<file path="src/rtl/dm_port_arbiter_if.sv">
// Request, response and memory-side signals of the data-memory port arbiter.
// slave is the arbiter's view; master is the view of the requesters plus memory.
interface dm_port_arbiter_if #(
  parameter int ADDR_W = 12
);
  logic [1:0]        req;
  logic [1:0]        wr;
  logic [31:0]       addr0;
  logic [31:0]       addr1;
  logic [31:0]       wdata0;
  logic [31:0]       wdata1;
  logic [3:0]        be0;
  logic [3:0]        be1;
  logic [1:0]        gnt;
  logic [1:0]        done;
  logic [31:0]       rdata;
  logic              busy;
  logic [ADDR_W-1:0] mem_addr;
  logic [31:0]       mem_wdata;
  logic              mem_we;
  logic              mem_re;
  logic [31:0]       mem_rdata;

  modport slave (
    input  req, wr, addr0, addr1, wdata0, wdata1, be0, be1, mem_rdata,
    output gnt, done, rdata, busy, mem_addr, mem_wdata, mem_we, mem_re
  );

  modport master (
    output req, wr, addr0, addr1, wdata0, wdata1, be0, be1, mem_rdata,
    input  gnt, done, rdata, busy, mem_addr, mem_wdata, mem_we, mem_re
  );
endinterface

</file>
<file path="src/rtl/dm_port_arbiter.sv">
// Round-robin sharing of the single-ported data memory between the M stage and the bridge.
// done arrives 2 cycles after req for full/empty writes, 3 for reads, 4 for byte-enable writes.
module dm_port_arbiter #(
  parameter int ADDR_W = 12
) (
  input logic              clk,
  input logic              reset,
  dm_port_arbiter_if.slave bus
);

  typedef enum logic [2:0] {
    S_IDLE,
    S_ACCESS,
    S_RDWAIT,
    S_WRITE,
    S_DONE
  } state_t;

  state_t            r_state;
  state_t            w_next;

  logic              r_last_grant;
  logic              r_owner;
  logic              r_wr;
  logic [ADDR_W-1:0] r_addr;
  logic [31:0]       r_wdata;
  logic [3:0]        r_be;
  logic [31:0]       r_merged;
  logic [31:0]       r_rdata;

  logic              w_any_req;
  logic              w_winner;
  logic              w_sel_wr;
  logic [ADDR_W-1:0] w_sel_addr;
  logic [31:0]       w_sel_wdata;
  logic [3:0]        w_sel_be;
  logic [31:0]       w_merged;
  logic [1:0]        w_owner_oh;
  logic              w_rmw;
  logic              w_mem_we;
  logic              w_mem_re;
  logic [31:0]       w_mem_wdata;
  logic              w_unused;

  assign w_any_req = |bus.req;
  assign w_unused  = ^{bus.addr0[31:ADDR_W+2], bus.addr0[1:0],
                       bus.addr1[31:ADDR_W+2], bus.addr1[1:0]};

  // A lone requester wins outright; under contention the port that did not win last time goes.
  always_comb begin
    w_winner = bus.req[1];
    if (bus.req == 2'b11) begin
      w_winner = ~r_last_grant;
    end
    w_sel_wr    = w_winner ? bus.wr[1] : bus.wr[0];
    w_sel_addr  = w_winner ? bus.addr1[ADDR_W+1:2] : bus.addr0[ADDR_W+1:2];
    w_sel_wdata = w_winner ? bus.wdata1 : bus.wdata0;
    w_sel_be    = w_winner ? bus.be1 : bus.be0;
  end

  always_comb begin
    w_merged = bus.mem_rdata;
    for (int i = 0; i < 4; i++) begin
      if (r_be[i]) begin
        w_merged[8*i +: 8] = r_wdata[8*i +: 8];
      end
    end
  end

  assign w_rmw = r_wr && (r_be != 4'b1111) && (r_be != 4'b0000);

  always_ff @(posedge clk or posedge reset) begin
    if (reset) begin
      r_state <= S_IDLE;
    end else begin
      r_state <= w_next;
    end
  end

  // Strobes come from state alone so an asynchronous reset drops them immediately.
  always_comb begin
    w_next      = r_state;
    w_mem_we    = 1'b0;
    w_mem_re    = 1'b0;
    w_mem_wdata = '0;
    case (r_state)
      S_IDLE: begin
        if (w_any_req) begin
          w_next = S_ACCESS;
        end
      end
      S_ACCESS: begin
        if (!r_wr || w_rmw) begin
          w_mem_re = 1'b1;
          w_next   = S_RDWAIT;
        end else begin
          if (r_be == 4'b1111) begin
            w_mem_we    = 1'b1;
            w_mem_wdata = r_wdata;
          end
          w_next = S_DONE;
        end
      end
      S_RDWAIT: begin
        w_next = r_wr ? S_WRITE : S_DONE;
      end
      S_WRITE: begin
        w_mem_we    = 1'b1;
        w_mem_wdata = r_merged;
        w_next      = S_DONE;
      end
      S_DONE: begin
        w_next = S_IDLE;
      end
      default: begin
        w_next = S_IDLE;
      end
    endcase
  end

  always_ff @(posedge clk or posedge reset) begin
    if (reset) begin
      r_last_grant <= 1'b1;
      r_owner      <= 1'b0;
      r_wr         <= 1'b0;
      r_addr       <= '0;
      r_wdata      <= '0;
      r_be         <= '0;
      r_merged     <= '0;
      r_rdata      <= '0;
    end else begin
      if (r_state == S_IDLE && w_any_req) begin
        r_owner <= w_winner;
        r_wr    <= w_sel_wr;
        r_addr  <= w_sel_addr;
        r_wdata <= w_sel_wdata;
        r_be    <= w_sel_be;
        if (bus.req == 2'b11) begin
          r_last_grant <= w_winner;
        end
      end
      if (r_state == S_RDWAIT) begin
        if (r_wr) begin
          r_merged <= w_merged;
        end else begin
          r_rdata <= bus.mem_rdata;
        end
      end
    end
  end

  assign w_owner_oh    = r_owner ? 2'b10 : 2'b01;
  assign bus.gnt       = (r_state != S_IDLE) ? w_owner_oh : 2'b00;
  assign bus.done      = (r_state == S_DONE) ? w_owner_oh : 2'b00;
  assign bus.busy      = (r_state != S_IDLE);
  assign bus.rdata     = r_rdata;
  assign bus.mem_addr  = (r_state == S_IDLE) ? '0 : r_addr;
  assign bus.mem_wdata = w_mem_wdata;
  assign bus.mem_we    = w_mem_we;
  assign bus.mem_re    = w_mem_re;

  a_strobe_excl: assert property (@(posedge clk) disable iff (reset) !(w_mem_we && w_mem_re));

endmodule

</file>
<file path="src/flat_wrapper.sv">
// flat-port wrapper written by rule: the top's interface ports become plain ports
module dm_port_arbiter_flat 
#(
  parameter int ADDR_W = 12
)
  (clk, reset, bus_req, bus_wr, bus_addr0, bus_addr1, bus_wdata0, bus_wdata1, bus_be0, bus_be1, bus_mem_rdata, bus_gnt, bus_done, bus_rdata, bus_busy, bus_mem_addr, bus_mem_wdata, bus_mem_we, bus_mem_re);
  dm_port_arbiter_if #(.ADDR_W(ADDR_W)) bus_i ();
  input logic clk;
  input logic reset;
  input wire logic [$bits(bus_i.req)-1:0] bus_req;
  input wire logic [$bits(bus_i.wr)-1:0] bus_wr;
  input wire logic [$bits(bus_i.addr0)-1:0] bus_addr0;
  input wire logic [$bits(bus_i.addr1)-1:0] bus_addr1;
  input wire logic [$bits(bus_i.wdata0)-1:0] bus_wdata0;
  input wire logic [$bits(bus_i.wdata1)-1:0] bus_wdata1;
  input wire logic [$bits(bus_i.be0)-1:0] bus_be0;
  input wire logic [$bits(bus_i.be1)-1:0] bus_be1;
  input wire logic [$bits(bus_i.mem_rdata)-1:0] bus_mem_rdata;
  output wire logic [$bits(bus_i.gnt)-1:0] bus_gnt;
  output wire logic [$bits(bus_i.done)-1:0] bus_done;
  output wire logic [$bits(bus_i.rdata)-1:0] bus_rdata;
  output wire logic [$bits(bus_i.busy)-1:0] bus_busy;
  output wire logic [$bits(bus_i.mem_addr)-1:0] bus_mem_addr;
  output wire logic [$bits(bus_i.mem_wdata)-1:0] bus_mem_wdata;
  output wire logic [$bits(bus_i.mem_we)-1:0] bus_mem_we;
  output wire logic [$bits(bus_i.mem_re)-1:0] bus_mem_re;
  assign bus_i.req = bus_req;
  assign bus_i.wr = bus_wr;
  assign bus_i.addr0 = bus_addr0;
  assign bus_i.addr1 = bus_addr1;
  assign bus_i.wdata0 = bus_wdata0;
  assign bus_i.wdata1 = bus_wdata1;
  assign bus_i.be0 = bus_be0;
  assign bus_i.be1 = bus_be1;
  assign bus_i.mem_rdata = bus_mem_rdata;
  assign bus_gnt = bus_i.gnt;
  assign bus_done = bus_i.done;
  assign bus_rdata = bus_i.rdata;
  assign bus_busy = bus_i.busy;
  assign bus_mem_addr = bus_i.mem_addr;
  assign bus_mem_wdata = bus_i.mem_wdata;
  assign bus_mem_we = bus_i.mem_we;
  assign bus_mem_re = bus_i.mem_re;
  dm_port_arbiter #(.ADDR_W(ADDR_W)) u_core (.clk(clk), .reset(reset), .bus(bus_i));
endmodule
</file>
<file path="config.mk">
export PLATFORM = asap7
export DESIGN_NAME = dm_port_arbiter_flat
export DESIGN_NICKNAME = d
export VERILOG_FILES = /design/src/rtl/dm_port_arbiter_if.sv /design/src/rtl/dm_port_arbiter.sv /design/src/flat_wrapper.sv
export SDC_FILE = /design/constraint.sdc
export NUM_CORES = 1
export LEC_CHECK = 0
export BUFFER_PORTS_ARGS = -buffer_cell BUFx2_ASAP7_75t_R
export CAP_MARGIN = 20
export CORE_MARGIN = 1
export CORE_UTILIZATION = 40
export CORNER = BC
export DETAILED_ROUTE_END_ITERATION = 8
export PLACE_DENSITY = 0.65
export SLEW_MARGIN = 20
export SYNTH_ARGS = -nofsm -noshare
export SYNTH_HDL_FRONTEND = slang
export SYNTH_SLANG_ARGS = --single-unit
</file>
<file path="constraint.sdc">
# times in ps, capacitances in fF
create_clock -name clk -period 530 [get_ports clk]
set_clock_uncertainty 10 [all_clocks]
set_input_delay 106 -clock clk [delete_from_list [all_inputs] [get_ports clk]]
set_output_delay 106 -clock clk [all_outputs]
set_load 0.5 [all_outputs]
</file>
==> summary by stage, run 1 <==
Status
The run finished with clean final reports.

Setup path
Traced cell by cell, the critical path runs through OR4x1 > OR5x1 > BUFx3 > OAI22x1 > BUFx2. In this run the worst path has a maximum fanout of 11. The critical path required time is 414 ps. The startpoint of the lowest-slack register-to-register path is u_core.r_state[0]$_DFFE_PP0P_.

The delay of the slowest cell on the worst path is 69 ps. The cell at the slowest stage of the critical path is OR5x1_ASAP7_75t_R. The worst setup path is of the reg -> out kind. The startpoint type of the worst setup path is a flop. The capturing element type of the critical path is a primary output. The start point of the critical path is u_core.r_be[1]$_DFFE_PP0P_. The critical path's top delay family is simple AND/OR/NAND/NOR gates. Data arrives at the worst endpoint at 291 ps. The buffering stage count on the worst path with inverters included is 2.

Clock network
The buffer cell driving the clock tree root is BUFx4_ASAP7_75t_R. Clock-pin slew was measured on the worst setup and hold paths at 12 ps. TritonCTS built the clock tree.

After clock tree synthesis, the setup repair step added 0 buffers. The later-pin clock latency in the skew report is 61 ps. The total clock buffers created by CTS is 17.

The maximum count of clock buffers along a single path is 2. The number of H-tree levels is 4. The number of gates resized after CTS is 0.

The number of sinks on the clock net is 118. The hold buffer count at CTS is 0.

Placement
The count of port buffers added during placement is 216. OpenSTA, run right after detailed placement, puts the worst setup slack at 150 ps. The HPWL after detailed placement is 1620 um. The placed instances occupy a cell area of between 100 and 150 um^2. The weighted congestion reported at the end of routability-driven placement is 0.539.

Hold path
The path class of the lowest-slack min-delay path is reg -> reg. The worst hold path begins at u_core.bus.rdata[11]$_DFFE_PP0P_.

STA
The number of hold violations in the final report is 0. Of the available clock period, the critical path in the final layout requires 0.769. The final worst hold slack is 38.4 ps.

Setup violations remaining at the end of the flow were counted as 0. Once routing completed, OpenROAD measured the worst setup slack at 123 ps. The worst slew margin relative to its limit is 0.389. For the pin with the worst max-slew slack, the measured transition is between 150 and 200 ps. For this run, the top clock speed supported by timing is 2460 MHz. Setup repair after global routing left no endpoint under its margin. For the final routed database, the setup TNS stands at 0 ps. The number of pins exceeding their max-slew limit in the final report is 0. The minimum clock period is between 400 and 500 ps.

Layout
In the layout the commonest cells are BUFx2_ASAP7_75t_R, INVx1_ASAP7_75t_R, DFFASRHQNx1_ASAP7_75t_R, TIEHIx1_ASAP7_75t_R, OA21x2_ASAP7_75t_R. The final-stage net count is 1160. The fraction of final layout cells sized beyond drive strength 1 is 0.430.

The fill cell total of the finished layout is 1288. The commonest non-fill, non-tap cell in the layout is BUFx2_ASAP7_75t_R. The relative area change from synthesis to final layout is 28.4%. The area of all placed cells without fillers is roughly 120 um^2.

The number of antenna diodes in the final layout is 0.

Floorplan
The die outline area is 304 um^2. The core region is 233 um^2. The y dimension of the die is between 15 and 20 um. The starting utilization of the core area is 0.409.

The cell row count is 56. During I/O placement, the number of pins put on the boundary was 257. The die is 17.4 um wide.

Synth
For this run, asynchronously set or reset flops after synthesis account for 1.00. Counting distinct cell types in the post-synthesis netlist gives 22. The sequential element share of the synthesized area is 0.470. The mean instance size in the synthesized netlist is 0.141 um^2.

The dominant register cell in the synthesized netlist is DFFASRHQNx1_ASAP7_75t_R. The flip-flop and latch count after synthesis is roughly 120. The number of warning messages in the yosys log is 1.

The post-synthesis cell area is between 90 and 100 um^2. In the synthesized netlist, the number of instances is 677.

Flow run
Max-cap violations in this run came to 0.

Global route
The largest net degree at the start of global routing is 66. The overall routing resource usage is 0.0931. The first global-routing pass estimated 3590 um of wire. Summed over all layers, the global routing overflow is 0. The number of global-route vias before repair is a little under 7000.

Detailed routing
The first TritonRoute pass finished after 5 iterations. After the first detailed-routing iteration, the DRC count stood at 213. The M3 wire length is 1080 um. Wire segments on M4 add up to 261 um in the final route. The number of routed nets with antenna violations is 0. The total wire length is roughly 2300 um. The routed wirelength normalized by instance count is approximately 2.1 um. The number of vias in the routed layout is between 7000 and 8000. For this block, wires on M2 add up to ~860 um.

After detailed routing, the number of remaining DRC violations is 0. After detailed routing, the number of vias per cell comes to around 6.6.

Pwr
In this run the power density over the cells is between 15000 and 20000 nW/um^2. The static power due to leakage is a little over 60 nW. The largest vdd supply drop is 3.86 mV.
path summary, 6_finish.rpt:
| kind | to | slack, ps | cells past startpoint |
|---|---|---|---|
| setup / recovery | bus_mem_wdata[9] | 123 | 5 |
| hold / removal | u_core.bus.rdata[11]$_DFFE_PP0P_ | 38 | 2 |
| setup reg to reg | u_core.r_wdata[16]$_DFFE_PP0P_ | 198 | 5 |
| hold reg to reg | u_core.bus.rdata[11]$_DFFE_PP0P_ | 38 | 2 |
| max in group asynchronous | u_core.r_be[0]$_DFFE_PP0P_ | 344 | 4 |
| min in group asynchronous | u_core.r_wdata[10]$_DFFE_PP0P_ | 46 | 2 |
routing by layer:
layer,GRT usage,vias to the layer above,part of all wire
M7,0,-,0
M6,0,0,0
M5,0.0345,0,0.054
M4,0.0392,130,0.11
M3,0.177,496,0.47
M2,0.209,3973,0.37
M1,-,2775,-
cell usage after synthesis (7+ instances only):
master                   number  share of area
AO221x1_ASAP7_75t_R          49          0.075
BUFx3_ASAP7_75t_R            11          0.010
OA21x2_ASAP7_75t_R           85          0.091
BUFx2_ASAP7_75t_R            37          0.028
INVx1_ASAP7_75t_R           121          0.056
BUFx6f_ASAP7_75t_R            7          0.011
OA211x2_ASAP7_75t_R          32          0.039
AO21x1_ASAP7_75t_R           34          0.031
NAND2x1_ASAP7_75t_R          72          0.066
AND2x2_ASAP7_75t_R           49          0.045
OAI22x1_ASAP7_75t_R          32          0.049
DFFASRHQNx1_ASAP7_75t_R     118           0.47
NOR2x1_ASAP7_75t_R           15          0.014
power breakdown:
| group | switching (mW) | internal [mW] |
|---|---|---|
| clock network | 0.143 | 0.267 |
| logic | 0.399 | 0.481 |
| registers | 0.160 | 0.601 |
cell type report:
cell class              count  area (um^2)  share of cell area
multi-input cells         382         40.5               0.331
flip-flops and latches    118         44.7               0.366
clock inverters             5        0.394             0.00322
tie cells                 118         5.16              0.0422
clock buffers              25         5.00              0.0409
inverters                 121         5.32              0.0435
repair buffers            228         17.9               0.146
well taps                 112         3.27              0.0267
worst min-delay path: cells and delay by family, from the launching register on:
kind	cells	cell delay (ps)
flops	1	42
compound gates	1	11
simple gates	1	7
registers in the layout, indices dropped and copies added, names as in the netlist:
signal,flops
u_core.bus.rdata,32
u_core.r_merged,32
u_core.r_wdata,32
u_core.r_addr,12
u_core.r_be,4
u_core.r_state,3
u_core.r_last_grant,1
u_core.r_owner,1
u_core.r_wr,1
kinds of logic after synthesis:
kind of cell    synth area share
simple gates               0.137
buf+inv                    0.105
flops                      0.470
xor+xnor                 0.00168
compound gates             0.287
other cells             0.000459
metrics by stage:
step,power [mW],util,std cells
4_1_cts,2.05,0.520,1103
2_1_floorplan,1.46,-,794
3_3_place_gp,1.63,0.495,1072
6_report,2.05,0.526,1109
5_1_grt,2.13,0.526,1109
3_5_place_dp,1.64,0.497,1073
No activity file was read; power rests on OpenSTA's default activity.
==> run 2: changes to the inputs <==
Settings changed: PLACE_DENSITY 0.65 to 0.67.
Clock period 530 ps to 330 ps, I/O delays scaled along.
==> run 2 against run 1 <==
Non-clock buffer count is 9 higher. Sequential power is 60% higher. Utilization is 0.18 points lower. Wire length is 1.9% higher. Critical path type unchanged. Clock power is 47% higher. Highest routed layer unchanged. Largest power group unchanged. Setup slack worse by 110 ps. Clock-buffer cell count is 6 lower.
==> summary by stage, run 2 (synthesis gave the netlist of run 1 again) <==
Layout
The fraction of final layout cells sized beyond drive strength 1 is 0.437 (was 0.430). The final-stage net count is 1169 (was 1160). The fill cell total of the finished layout is 1263 (was 1288).

The count of antenna diodes in the layout is 0 (unchanged). The commonest non-fill, non-tap cell in the layout is BUFx2_ASAP7_75t_R (unchanged). The post-route core utilization was 0.524 (was 0.526).

Most frequent cells in the layout: BUFx2_ASAP7_75t_R, INVx1_ASAP7_75t_R, DFFASRHQNx1_ASAP7_75t_R, TIEHIx1_ASAP7_75t_R, OA21x2_ASAP7_75t_R (unchanged). The relative area change from synthesis to final layout came to 28.0% (was 28.4%).

Setup path
The buffering stage count on the worst path with inverters included is 2 (unchanged). The flop-to-flop setup slack came to 103 ps (was 198 ps). The category of the most critical setup path was reg -> out (unchanged). Ordered cell list for the critical path: OR4x1 > OR5x1 > BUFx6f > OAI22x1 > BUFx2 (was OR4x1 > OR5x1 > BUFx3 > OAI22x1 > BUFx2). The critical path's top delay family is simple AND/OR/NAND/NOR gates (unchanged). The depth of the worst register-to-register path is 5 (unchanged).

The maximum fanout encountered on the critical timing path came to 19 (was 11). The startpoint of the lowest-slack register-to-register path was u_core.r_state[1]$_DFFE_PP0P_ (was u_core.r_state[0]$_DFFE_PP0P_). The cell at the slowest stage of the critical path is DFFASRHQNx1_ASAP7_75t_R (was OR5x1_ASAP7_75t_R).

The data arrival time of the critical path came to 245 ps (was 291 ps). The capturing element type of the critical path is a primary output (unchanged). The capture instance of the worst register-to-register path is u_core.r_merged[20]$_DFFE_PP0P_ (was u_core.r_wdata[16]$_DFFE_PP0P_). The delay of the slowest cell on the worst path was 48 ps (was 69 ps).

The startpoint type of the worst setup path is a flop (unchanged). The critical path required time is 254 ps (was 414 ps).

Placement
The pre-CTS worst setup slack was 67.2 ps (was 150 ps). The count of port buffers added during placement was 216 (unchanged). The weighted congestion reported at the end of routability-driven placement is 0.555 (was 0.539). The detailed placer's ending HPWL is 1740 um (was 1620 um).

STA
The worst slew margin relative to its limit came to 0.561 (was 0.389). The final clock period utilization by the worst path is 0.971. The number of pins exceeding their max-slew limit in the final report was 0 (unchanged).

The final setup violation count came to 0 (unchanged). Unrepaired setup endpoints after global routing: true (was false). The transition time of the tightest slew-check pin came to 140 ps (was 195 ps). The maximum clock frequency is 3120 MHz. The number of hold violations in the final report is 0 (unchanged).

The least setup slack across all paths after layout is 9.43 ps (was 123 ps). The minimum clock period is roughly 320 ps.

Floorplan
The area of the placeable core is 233 um^2 (unchanged). The die outline area is 304 um^2 (unchanged). The starting utilization of the core area was 0.409 (unchanged).

The cell row count was 56 (unchanged). The boundary pin count is 257 (unchanged). The y dimension of the die was 17.4 um (unchanged). The x dimension of the die is 17.4 um (unchanged).

Clock network
The hold buffer count at CTS is 0 (unchanged). The number of sinks on the clock net came to 118 (unchanged). The total clock buffers created by CTS is 17 (unchanged). The number of H-tree levels is 4 (unchanged). The buffer cell driving the clock tree root is BUFx4_ASAP7_75t_R (unchanged).

The CTS clock-pin slew for the worst setup and hold paths was 11 ps (was 12 ps). The maximum count of clock buffers along a single path was 2 (unchanged). The clock tree from TritonCTS is done (unchanged). The later-pin clock latency in the skew report came to 62 ps (was 61 ps).

Global route
The overall routing resource usage was 0.0956 (was 0.0931). The number of global-route vias before repair is 6885 (was 6839). The largest net degree at the start of global routing is 50 (was 66). The total congestion overflow is 0 (unchanged). The wire length of the first global-routing pass is 3640 um (was 3590 um).

Status
Status: finished clean (unchanged).

Pwr
The power density normalized to cell area was 26500 nW/um^2 (was 16800 nW/um^2). The static power due to leakage came to 59.7 nW (was 60.8 nW). The largest vdd supply drop is 6.32 mV (was 3.86 mV).

Detailed routing
The number of routed nets with antenna violations was 0 (unchanged). The number of vias per cell after detailed routing was 6.64 (was 6.65). The number of iterations in the first detailed-routing pass was 4 (was 5).

The total wire length is 2370 um (was 2330 um). The routed wirelength normalized by instance count was 2.12 um (was 2.10 um). The iteration-0 DRC count of the detailed router is 173 (was 213). The number of vias in the routed layout was 7439 (was 7374). The post-detailed-route DRC marker count was 0 (unchanged).

Flow run
The total of max-cap violations was 0 (unchanged).

Hold path
The path class of the lowest-slack min-delay path is in -> async (was reg -> reg).
run 2: cell count changes in the layout (fill, tap and decap cells not counted), moves of 3 or more:
| cell | change |
|---|---|
| BUFx3_ASAP7_75t_R | +11 |
| BUFx6f_ASAP7_75t_R | +3 |
| BUFx16f_ASAP7_75t_R | -3 |
| BUFx8_ASAP7_75t_R | -3 |
| BUFx12_ASAP7_75t_R | -3 |
| INVx5_ASAP7_75t_R | +7 |
run 2: power by group:
| part | internal (mW) | leakage (nW) | total (mW) | switching, mW |
|---|---|---|---|---|
| clock network | 0.345 | 4.47 | 0.600 | 0.256 |
| registers | 0.965 | 14.1 | 1.22 | 0.255 |
| logic | 0.759 | 41.2 | 1.41 | 0.650 |
| total | 2.07 | 59.7 | 3.23 | 1.16 |
run 2: metrics by stage:
step           total power [mW]  setup TNS [ps]  cells  hold slack (ps)  area [um^2]
4_1_cts                    3.24               0   1119             8.02          122
6_report                   3.23               0   1120             9.07          122
3_5_place_dp               2.64               0   1087             37.8          117
3_3_place_gp               2.63               0   1087             37.7          117
5_1_grt                    3.35          -0.207   1120             5.63          122
2_1_floorplan              2.35               0    794             36.9          100
run 2: how the worst max path moves through the flow:
| stage | cells after the start | to | from | slack (ps) |
|---|---|---|---|---|
| CTS | 5 | bus_mem_wdata[18] | u_core.r_be[1]$_DFFE_PP0P_ | 1 |
| floorplan | 5 | bus_mem_wdata[10] | u_core.r_be[2]$_DFFE_PP0P_ | 95 |
| finish | 5 | bus_mem_wdata[7] | u_core.r_be[1]$_DFFE_PP0P_ | 9 |
| global placement | 5 | bus_mem_wdata[7] | u_core.r_be[1]$_DFFE_PP0P_ | 68 |
| global route | 5 | bus_mem_wdata[17] | u_core.r_be[0]$_DFFE_PP0P_ | -0.1 |
| detailed placement | 5 | bus_mem_wdata[18] | u_core.r_be[1]$_DFFE_PP0P_ | 67 |
run 2: final cells by class:
| cell class | count | area, um^2 | area share |
|---|---|---|---|
| clock inverters | 13 | 1.17 | 0.00957 |
| tie cells | 118 | 5.16 | 0.0423 |
| well taps | 112 | 3.27 | 0.0268 |
| inverters | 121 | 5.32 | 0.0437 |
| multi-input cells | 382 | 40.5 | 0.333 |
| flip-flops and latches | 118 | 44.7 | 0.367 |
| clock buffers | 19 | 3.78 | 0.0310 |
| repair buffers | 237 | 17.9 | 0.147 |
run 2: repair_timing:
action / in CTS / in global routing
setup endpoints to repair: 0 / 27
hold endpoints to repair: 0 / 0
setup buffers: 0 / 1
resized for setup: 0 / 6
run 2: worst reg2reg max path, stage delays in order, from the launching register on:
cell	delay, ps
DFFASRHQNx1_ASAP7_75t_R	59
INVx1_ASAP7_75t_R	16
AND4x1_ASAP7_75t_R	51
BUFx3_ASAP7_75t_R	35
OA211x2_ASAP7_75t_R	29
AO21x1_ASAP7_75t_R	12
run 2: routing by layer:
layer,routed length (um),share of wire,track usage
M7,0,0,0
M6,0,0,0
M5,109,0.046,0.0320
M4,254,0.11,0.0397
M3,1090,0.46,0.181
M2,922,0.39,0.219
==> run 3: changes to the inputs <==
Settings changed: ABC_AREA set to 1, PLACE_DENSITY 0.67 to 0.65.
==> run 3 against run 2 <==
Register-to-register slack worse by 51 ps. Global-route usage down 0.49 points. Via count up 17%. Die area up 21%. Wire length up 13%. Maximum frequency up 1.0%. Synthesized cell count up 39%. Flip-flop and latch count unchanged. Clock-buffer cell count up 6. Clock power up 6.5%. Combinational power up 48%.
==> summary by stage, run 3 <==
Detailed routing
The post-detailed-route DRC marker count is 0 (unchanged). The number of iterations in the first detailed-routing pass is 3 (was 4). The routed wirelength normalized by instance count is 1.91 um (was 2.12 um). The total wire length came to 2670 um (was 2370 um). The iteration-0 DRC count of the detailed router is 79 (was 173). The number of routed nets with antenna violations is 0 (unchanged).

The number of vias per cell after detailed routing is 6.21 (was 6.64). The number of vias in the routed layout was 8693 (was 7439).

Status
Status: finished clean (unchanged).

Floorplan
The boundary pin count is 257 (unchanged). The starting utilization of the core area came to 0.406 (was 0.409). The x dimension of the die is 19.2 um (was 17.4 um). The area of the placeable core is 291 um^2 (was 233 um^2). The die outline area is 368 um^2 (was 304 um^2). The y dimension of the die is 19.2 um (was 17.4 um). The cell row count is 63 (was 56).

Layout
The fraction of final layout cells sized beyond drive strength 1 is 0.244 (was 0.437). The commonest non-fill, non-tap cell in the layout was OAI21x1_ASAP7_75t_R (was BUFx2_ASAP7_75t_R). The sequential cell area was 44.7 um^2 (unchanged). The area of combinational cells with multiple inputs is 57.3 um^2 (was 40.5 um^2). The relative area change from synthesis to final layout is 21.9% (was 28.0%). The count of antenna diodes in the layout came to 0 (unchanged). The fill cell total of the finished layout is 1636 (was 1263).

Most frequent cells in the layout: OAI21x1_ASAP7_75t_R, BUFx2_ASAP7_75t_R, INVx1_ASAP7_75t_R (was BUFx2_ASAP7_75t_R, INVx1_ASAP7_75t_R, DFFASRHQNx1_ASAP7_75t_R, TIEHIx1_ASAP7_75t_R, OA21x2_ASAP7_75t_R). The final-stage net count is 1435 (was 1169).

Clock network
The later-pin clock latency in the skew report is 63 ps (was 62 ps). The number of H-tree levels came to 4 (unchanged). The hold buffer count at CTS is 0 (unchanged). The total clock buffers created by CTS is 17 (unchanged). The number of sinks on the clock net was 118 (unchanged). The maximum count of clock buffers along a single path is 2 (unchanged). The buffer cell driving the clock tree root is BUFx4_ASAP7_75t_R (unchanged).

The clock tree from TritonCTS is done (unchanged). The CTS clock-pin slew for the worst setup and hold paths is 13 ps (was 11 ps).

Placement
The weighted congestion reported at the end of routability-driven placement came to 0.538 (was 0.555). The detailed placer's ending HPWL is 1920 um (was 1740 um). The count of port buffers added during placement is 216 (unchanged).

Setup path
The capture instance of the worst register-to-register path is u_core.r_owner$_DFFE_PP0P_ (was u_core.r_merged[20]$_DFFE_PP0P_). The cell at the slowest stage of the critical path was DFFASRHQNx1_ASAP7_75t_R (unchanged). The startpoint type of the worst setup path is a flop (unchanged).

The delay of the slowest cell on the worst path is 60 ps (was 48 ps). The category of the most critical setup path is reg -> out (unchanged). The capturing element type of the critical path is a primary output (unchanged). The flop-to-flop setup slack is 52 ps (was 103 ps).

The data arrival time of the critical path is 241 ps (was 245 ps). The startpoint of the lowest-slack register-to-register path is u_core.r_state[2]$_DFFE_PP0P_ (was u_core.r_state[1]$_DFFE_PP0P_). The depth of the worst register-to-register path is 5 (unchanged). Ordered cell list for the critical path: AND3x1 > NAND2x2 > OAI21x1 > BUFx2 (was OR4x1 > OR5x1 > BUFx6f > OAI22x1 > BUFx2). The maximum fanout encountered on the critical timing path is 16 (was 19). The critical path required time is 254 ps (about the same).

Pwr
The static power due to leakage is 67.4 nW (was 59.7 nW). The share of power burned in combinational logic came to 0.545 (was 0.436). The relative contribution of the clock network to total power was 0.168 (was 0.186).

The switching fraction of total power is 0.444 (was 0.360). The power density normalized to cell area is 26400 nW/um^2 (was 26500 nW/um^2). The proportion of power drawn by flip-flops and latches is 0.287 (was 0.378). The net load switching power was 1.69 mW (was 1.16 mW). The internal power consumption is 2.11 mW (was 2.07 mW). The overall power after layout is 3.81 mW (was 3.23 mW).

The largest vdd supply drop is 6.46 mV (was 6.32 mV).

Global route
The largest net degree at the start of global routing is 65 (was 50). The wire length of the first global-routing pass is 4190 um (was 3640 um). The number of global-route vias before repair is 8406 (was 6885). The overall routing resource usage is 0.0908 (was 0.0956).

The M4 track demand over resource in global routing is 0.0351 (was 0.0397). The M3 routing resource usage after global routing is 0.176 (was 0.181). The busiest layer in global routing is M2 (unchanged). The M2 layer usage reported by global route is 0.199 (was 0.219). The total congestion overflow is 0 (unchanged).

Synth
The flip-flop and latch count after synthesis came to 118 (unchanged). The gate count of the mapped netlist is 942 (was 677). The most frequent cell after synthesis is OAI21x1_ASAP7_75t_R (was INVx1_ASAP7_75t_R).

The fraction of synthesis flops using an asynchronous set or reset pin is 1.00 (unchanged). Commonest cells in the netlist: OAI21x1_ASAP7_75t_R, INVx1_ASAP7_75t_R, NAND2x1_ASAP7_75t_R, DFFASRHQNx1_ASAP7_75t_R, NOR2x1_ASAP7_75t_R (was INVx1_ASAP7_75t_R, DFFASRHQNx1_ASAP7_75t_R, OA21x2_ASAP7_75t_R, NAND2x1_ASAP7_75t_R). The area share of the largest cell type after synthesis came to 0.378 (was 0.470). The mean instance size in the synthesized netlist is 0.126 um^2 (was 0.141 um^2). The dominant register cell in the synthesized netlist is DFFASRHQNx1_ASAP7_75t_R (unchanged).

Leading cell types by total area after synthesis: DFFASRHQNx1_ASAP7_75t_R, OAI21x1_ASAP7_75t_R, NAND2x1_ASAP7_75t_R (was DFFASRHQNx1_ASAP7_75t_R, OA21x2_ASAP7_75t_R, AO221x1_ASAP7_75t_R). The sequential element share of the synthesized area is 0.378 (was 0.470). The post-synthesis cell area was 118 um^2 (was 95.3 um^2). The count of unique library cells instantiated by Yosys was 23 (was 22). The cell accounting for the most synthesized area is DFFASRHQNx1_ASAP7_75t_R (unchanged).

The number of warning messages in the yosys log is 1 (unchanged).

STA
The transition time of the tightest slew-check pin is 142 ps (was 140 ps). Unrepaired setup endpoints after global routing: false (was true). The number of hold violations in the final report is 0 (unchanged). The minimum clock period is 317 ps (was 321 ps). The setup TNS is 0 ps (unchanged). The final setup violation count is 0 (unchanged).

The maximum clock frequency is 3150 MHz (was 3120 MHz). The worst slew margin relative to its limit is 0.556 (was 0.561). The number of pins exceeding their max-slew limit in the final report came to 0 (unchanged). The final clock period utilization by the worst path is 0.962 (was 0.971).

Hold path
The origin of the worst min-delay path is bus_addr1[6]. The path class of the lowest-slack min-delay path is in -> reg (was in -> async). The worst hold path endpoint is u_core.r_addr[4]$_DFFE_PP0P_. The worst hold path passes through 3 cells.

Flow run
The total of max-cap violations is 0 (unchanged).
[run 3: cell types whose count changed in the layout (fill, tap and decap cells not counted), moves of 4 or more]
cell                 change
OAI21x1_ASAP7_75t_R    +261
NAND2x2_ASAP7_75t_R      +7
INVx5_ASAP7_75t_R        -7
AO221x1_ASAP7_75t_R     -49
OA21x2_ASAP7_75t_R      -85
INVx2_ASAP7_75t_R        +4
BUFx3_ASAP7_75t_R        +8
OAI22x1_ASAP7_75t_R     -32
NOR2x1_ASAP7_75t_R      +74
AND2x2_ASAP7_75t_R      -33
INVx1_ASAP7_75t_R       +80
OA211x2_ASAP7_75t_R     -32
NAND2x1_ASAP7_75t_R     +63
[run 3: power by group through the flow]
stage | sequential, mW | clock, mW | combinational, mW
6_report | 1.09 | 0.639 | 2.08
5_1_grt | 1.10 | 0.668 | 2.20
4_1_cts | 1.10 | 0.648 | 2.07
3_5_place_dp | 1.11 | 0 | 2.07
3_3_place_gp | 1.11 | 0 | 2.05
2_1_floorplan | 1.09 | 0 | 1.81
[run 3: worst max path at each step]
stage / cells past startpoint / slack [ps] / from / to
finish: 4 / 13 / u_core.r_state[2]$_DFFE_PP0P_ / bus_mem_wdata[15]
global route: 4 / 3 / u_core.r_state[2]$_DFFE_PP0P_ / bus_mem_wdata[16]
CTS: 5 / 2 / u_core.r_state[0]$_DFFE_PP0P_ / bus_mem_wdata[11]
detailed placement: 5 / 49 / u_core.r_state[0]$_DFFE_PP0P_ / bus_mem_wdata[11]
global placement: 5 / 51 / u_core.r_state[0]$_DFFE_PP0P_ / bus_mem_wdata[11]
floorplan: 1 / 98 / reset / u_core.r_last_grant$_DFFE_PP1P_
[run 3: final cells by class]
class                      count  share of cell area
clock buffer                  25              0.0329
clock inverter                 6             0.00314
inverter                     205              0.0628
multi-input combinational    555               0.397
sequential                   118               0.310
tap                          126              0.0255
tie                          118              0.0358
timing repair buffer         246               0.132
[run 3: what timing repair did]
item,4_1_cts,5_1_grt
resized for setup,1,0
setup buffers,0,4
setup endpoints to repair,32,32
cloned,1,0
[run 3: per-layer routing]
layer	wire, um	share of wire	up-vias
M7	0	0	-
M3	1250	0.47	505
M1	-	-	3392
M4	271	0.10	138
M5	155	0.058	2
M2	997	0.37	4656
M6	0	0	0
[run 3: cell families after synthesis]
logic type,after synthesis,share of synthesized area
XOR/XNOR,1,0.00136
buffers and inverters,269,0.140
other,1,0.000370
AND/OR/NAND/NOR,255,0.194
AO/OA/AOI/OAI,298,0.286
flip-flops,118,0.378
[run 3: per-stage QoR]
step	setup WS (ps)	util	area [um^2]	hold WS, ps	instances
6_report	12.6	0.495	144	5.63	1399
5_1_grt	3.19	0.495	144	2.65	1399
4_1_cts	2.25	0.494	144	3.93	1395
3_5_place_dp	49.0	0.475	138	34.1	1363
3_3_place_gp	50.9	0.475	138	33.8	1363
2_1_floorplan	97.8	-	123	32.8	1059
[run 3: worst max-delay path, delay by kind of cell, from the launching register on]
kind / cells / cell delay [ps]
AND/OR/NAND/NOR: 2 / 76
flip-flops: 1 / 60
buffers and inverters: 1 / 17
AO/OA/AOI/OAI: 1 / 13
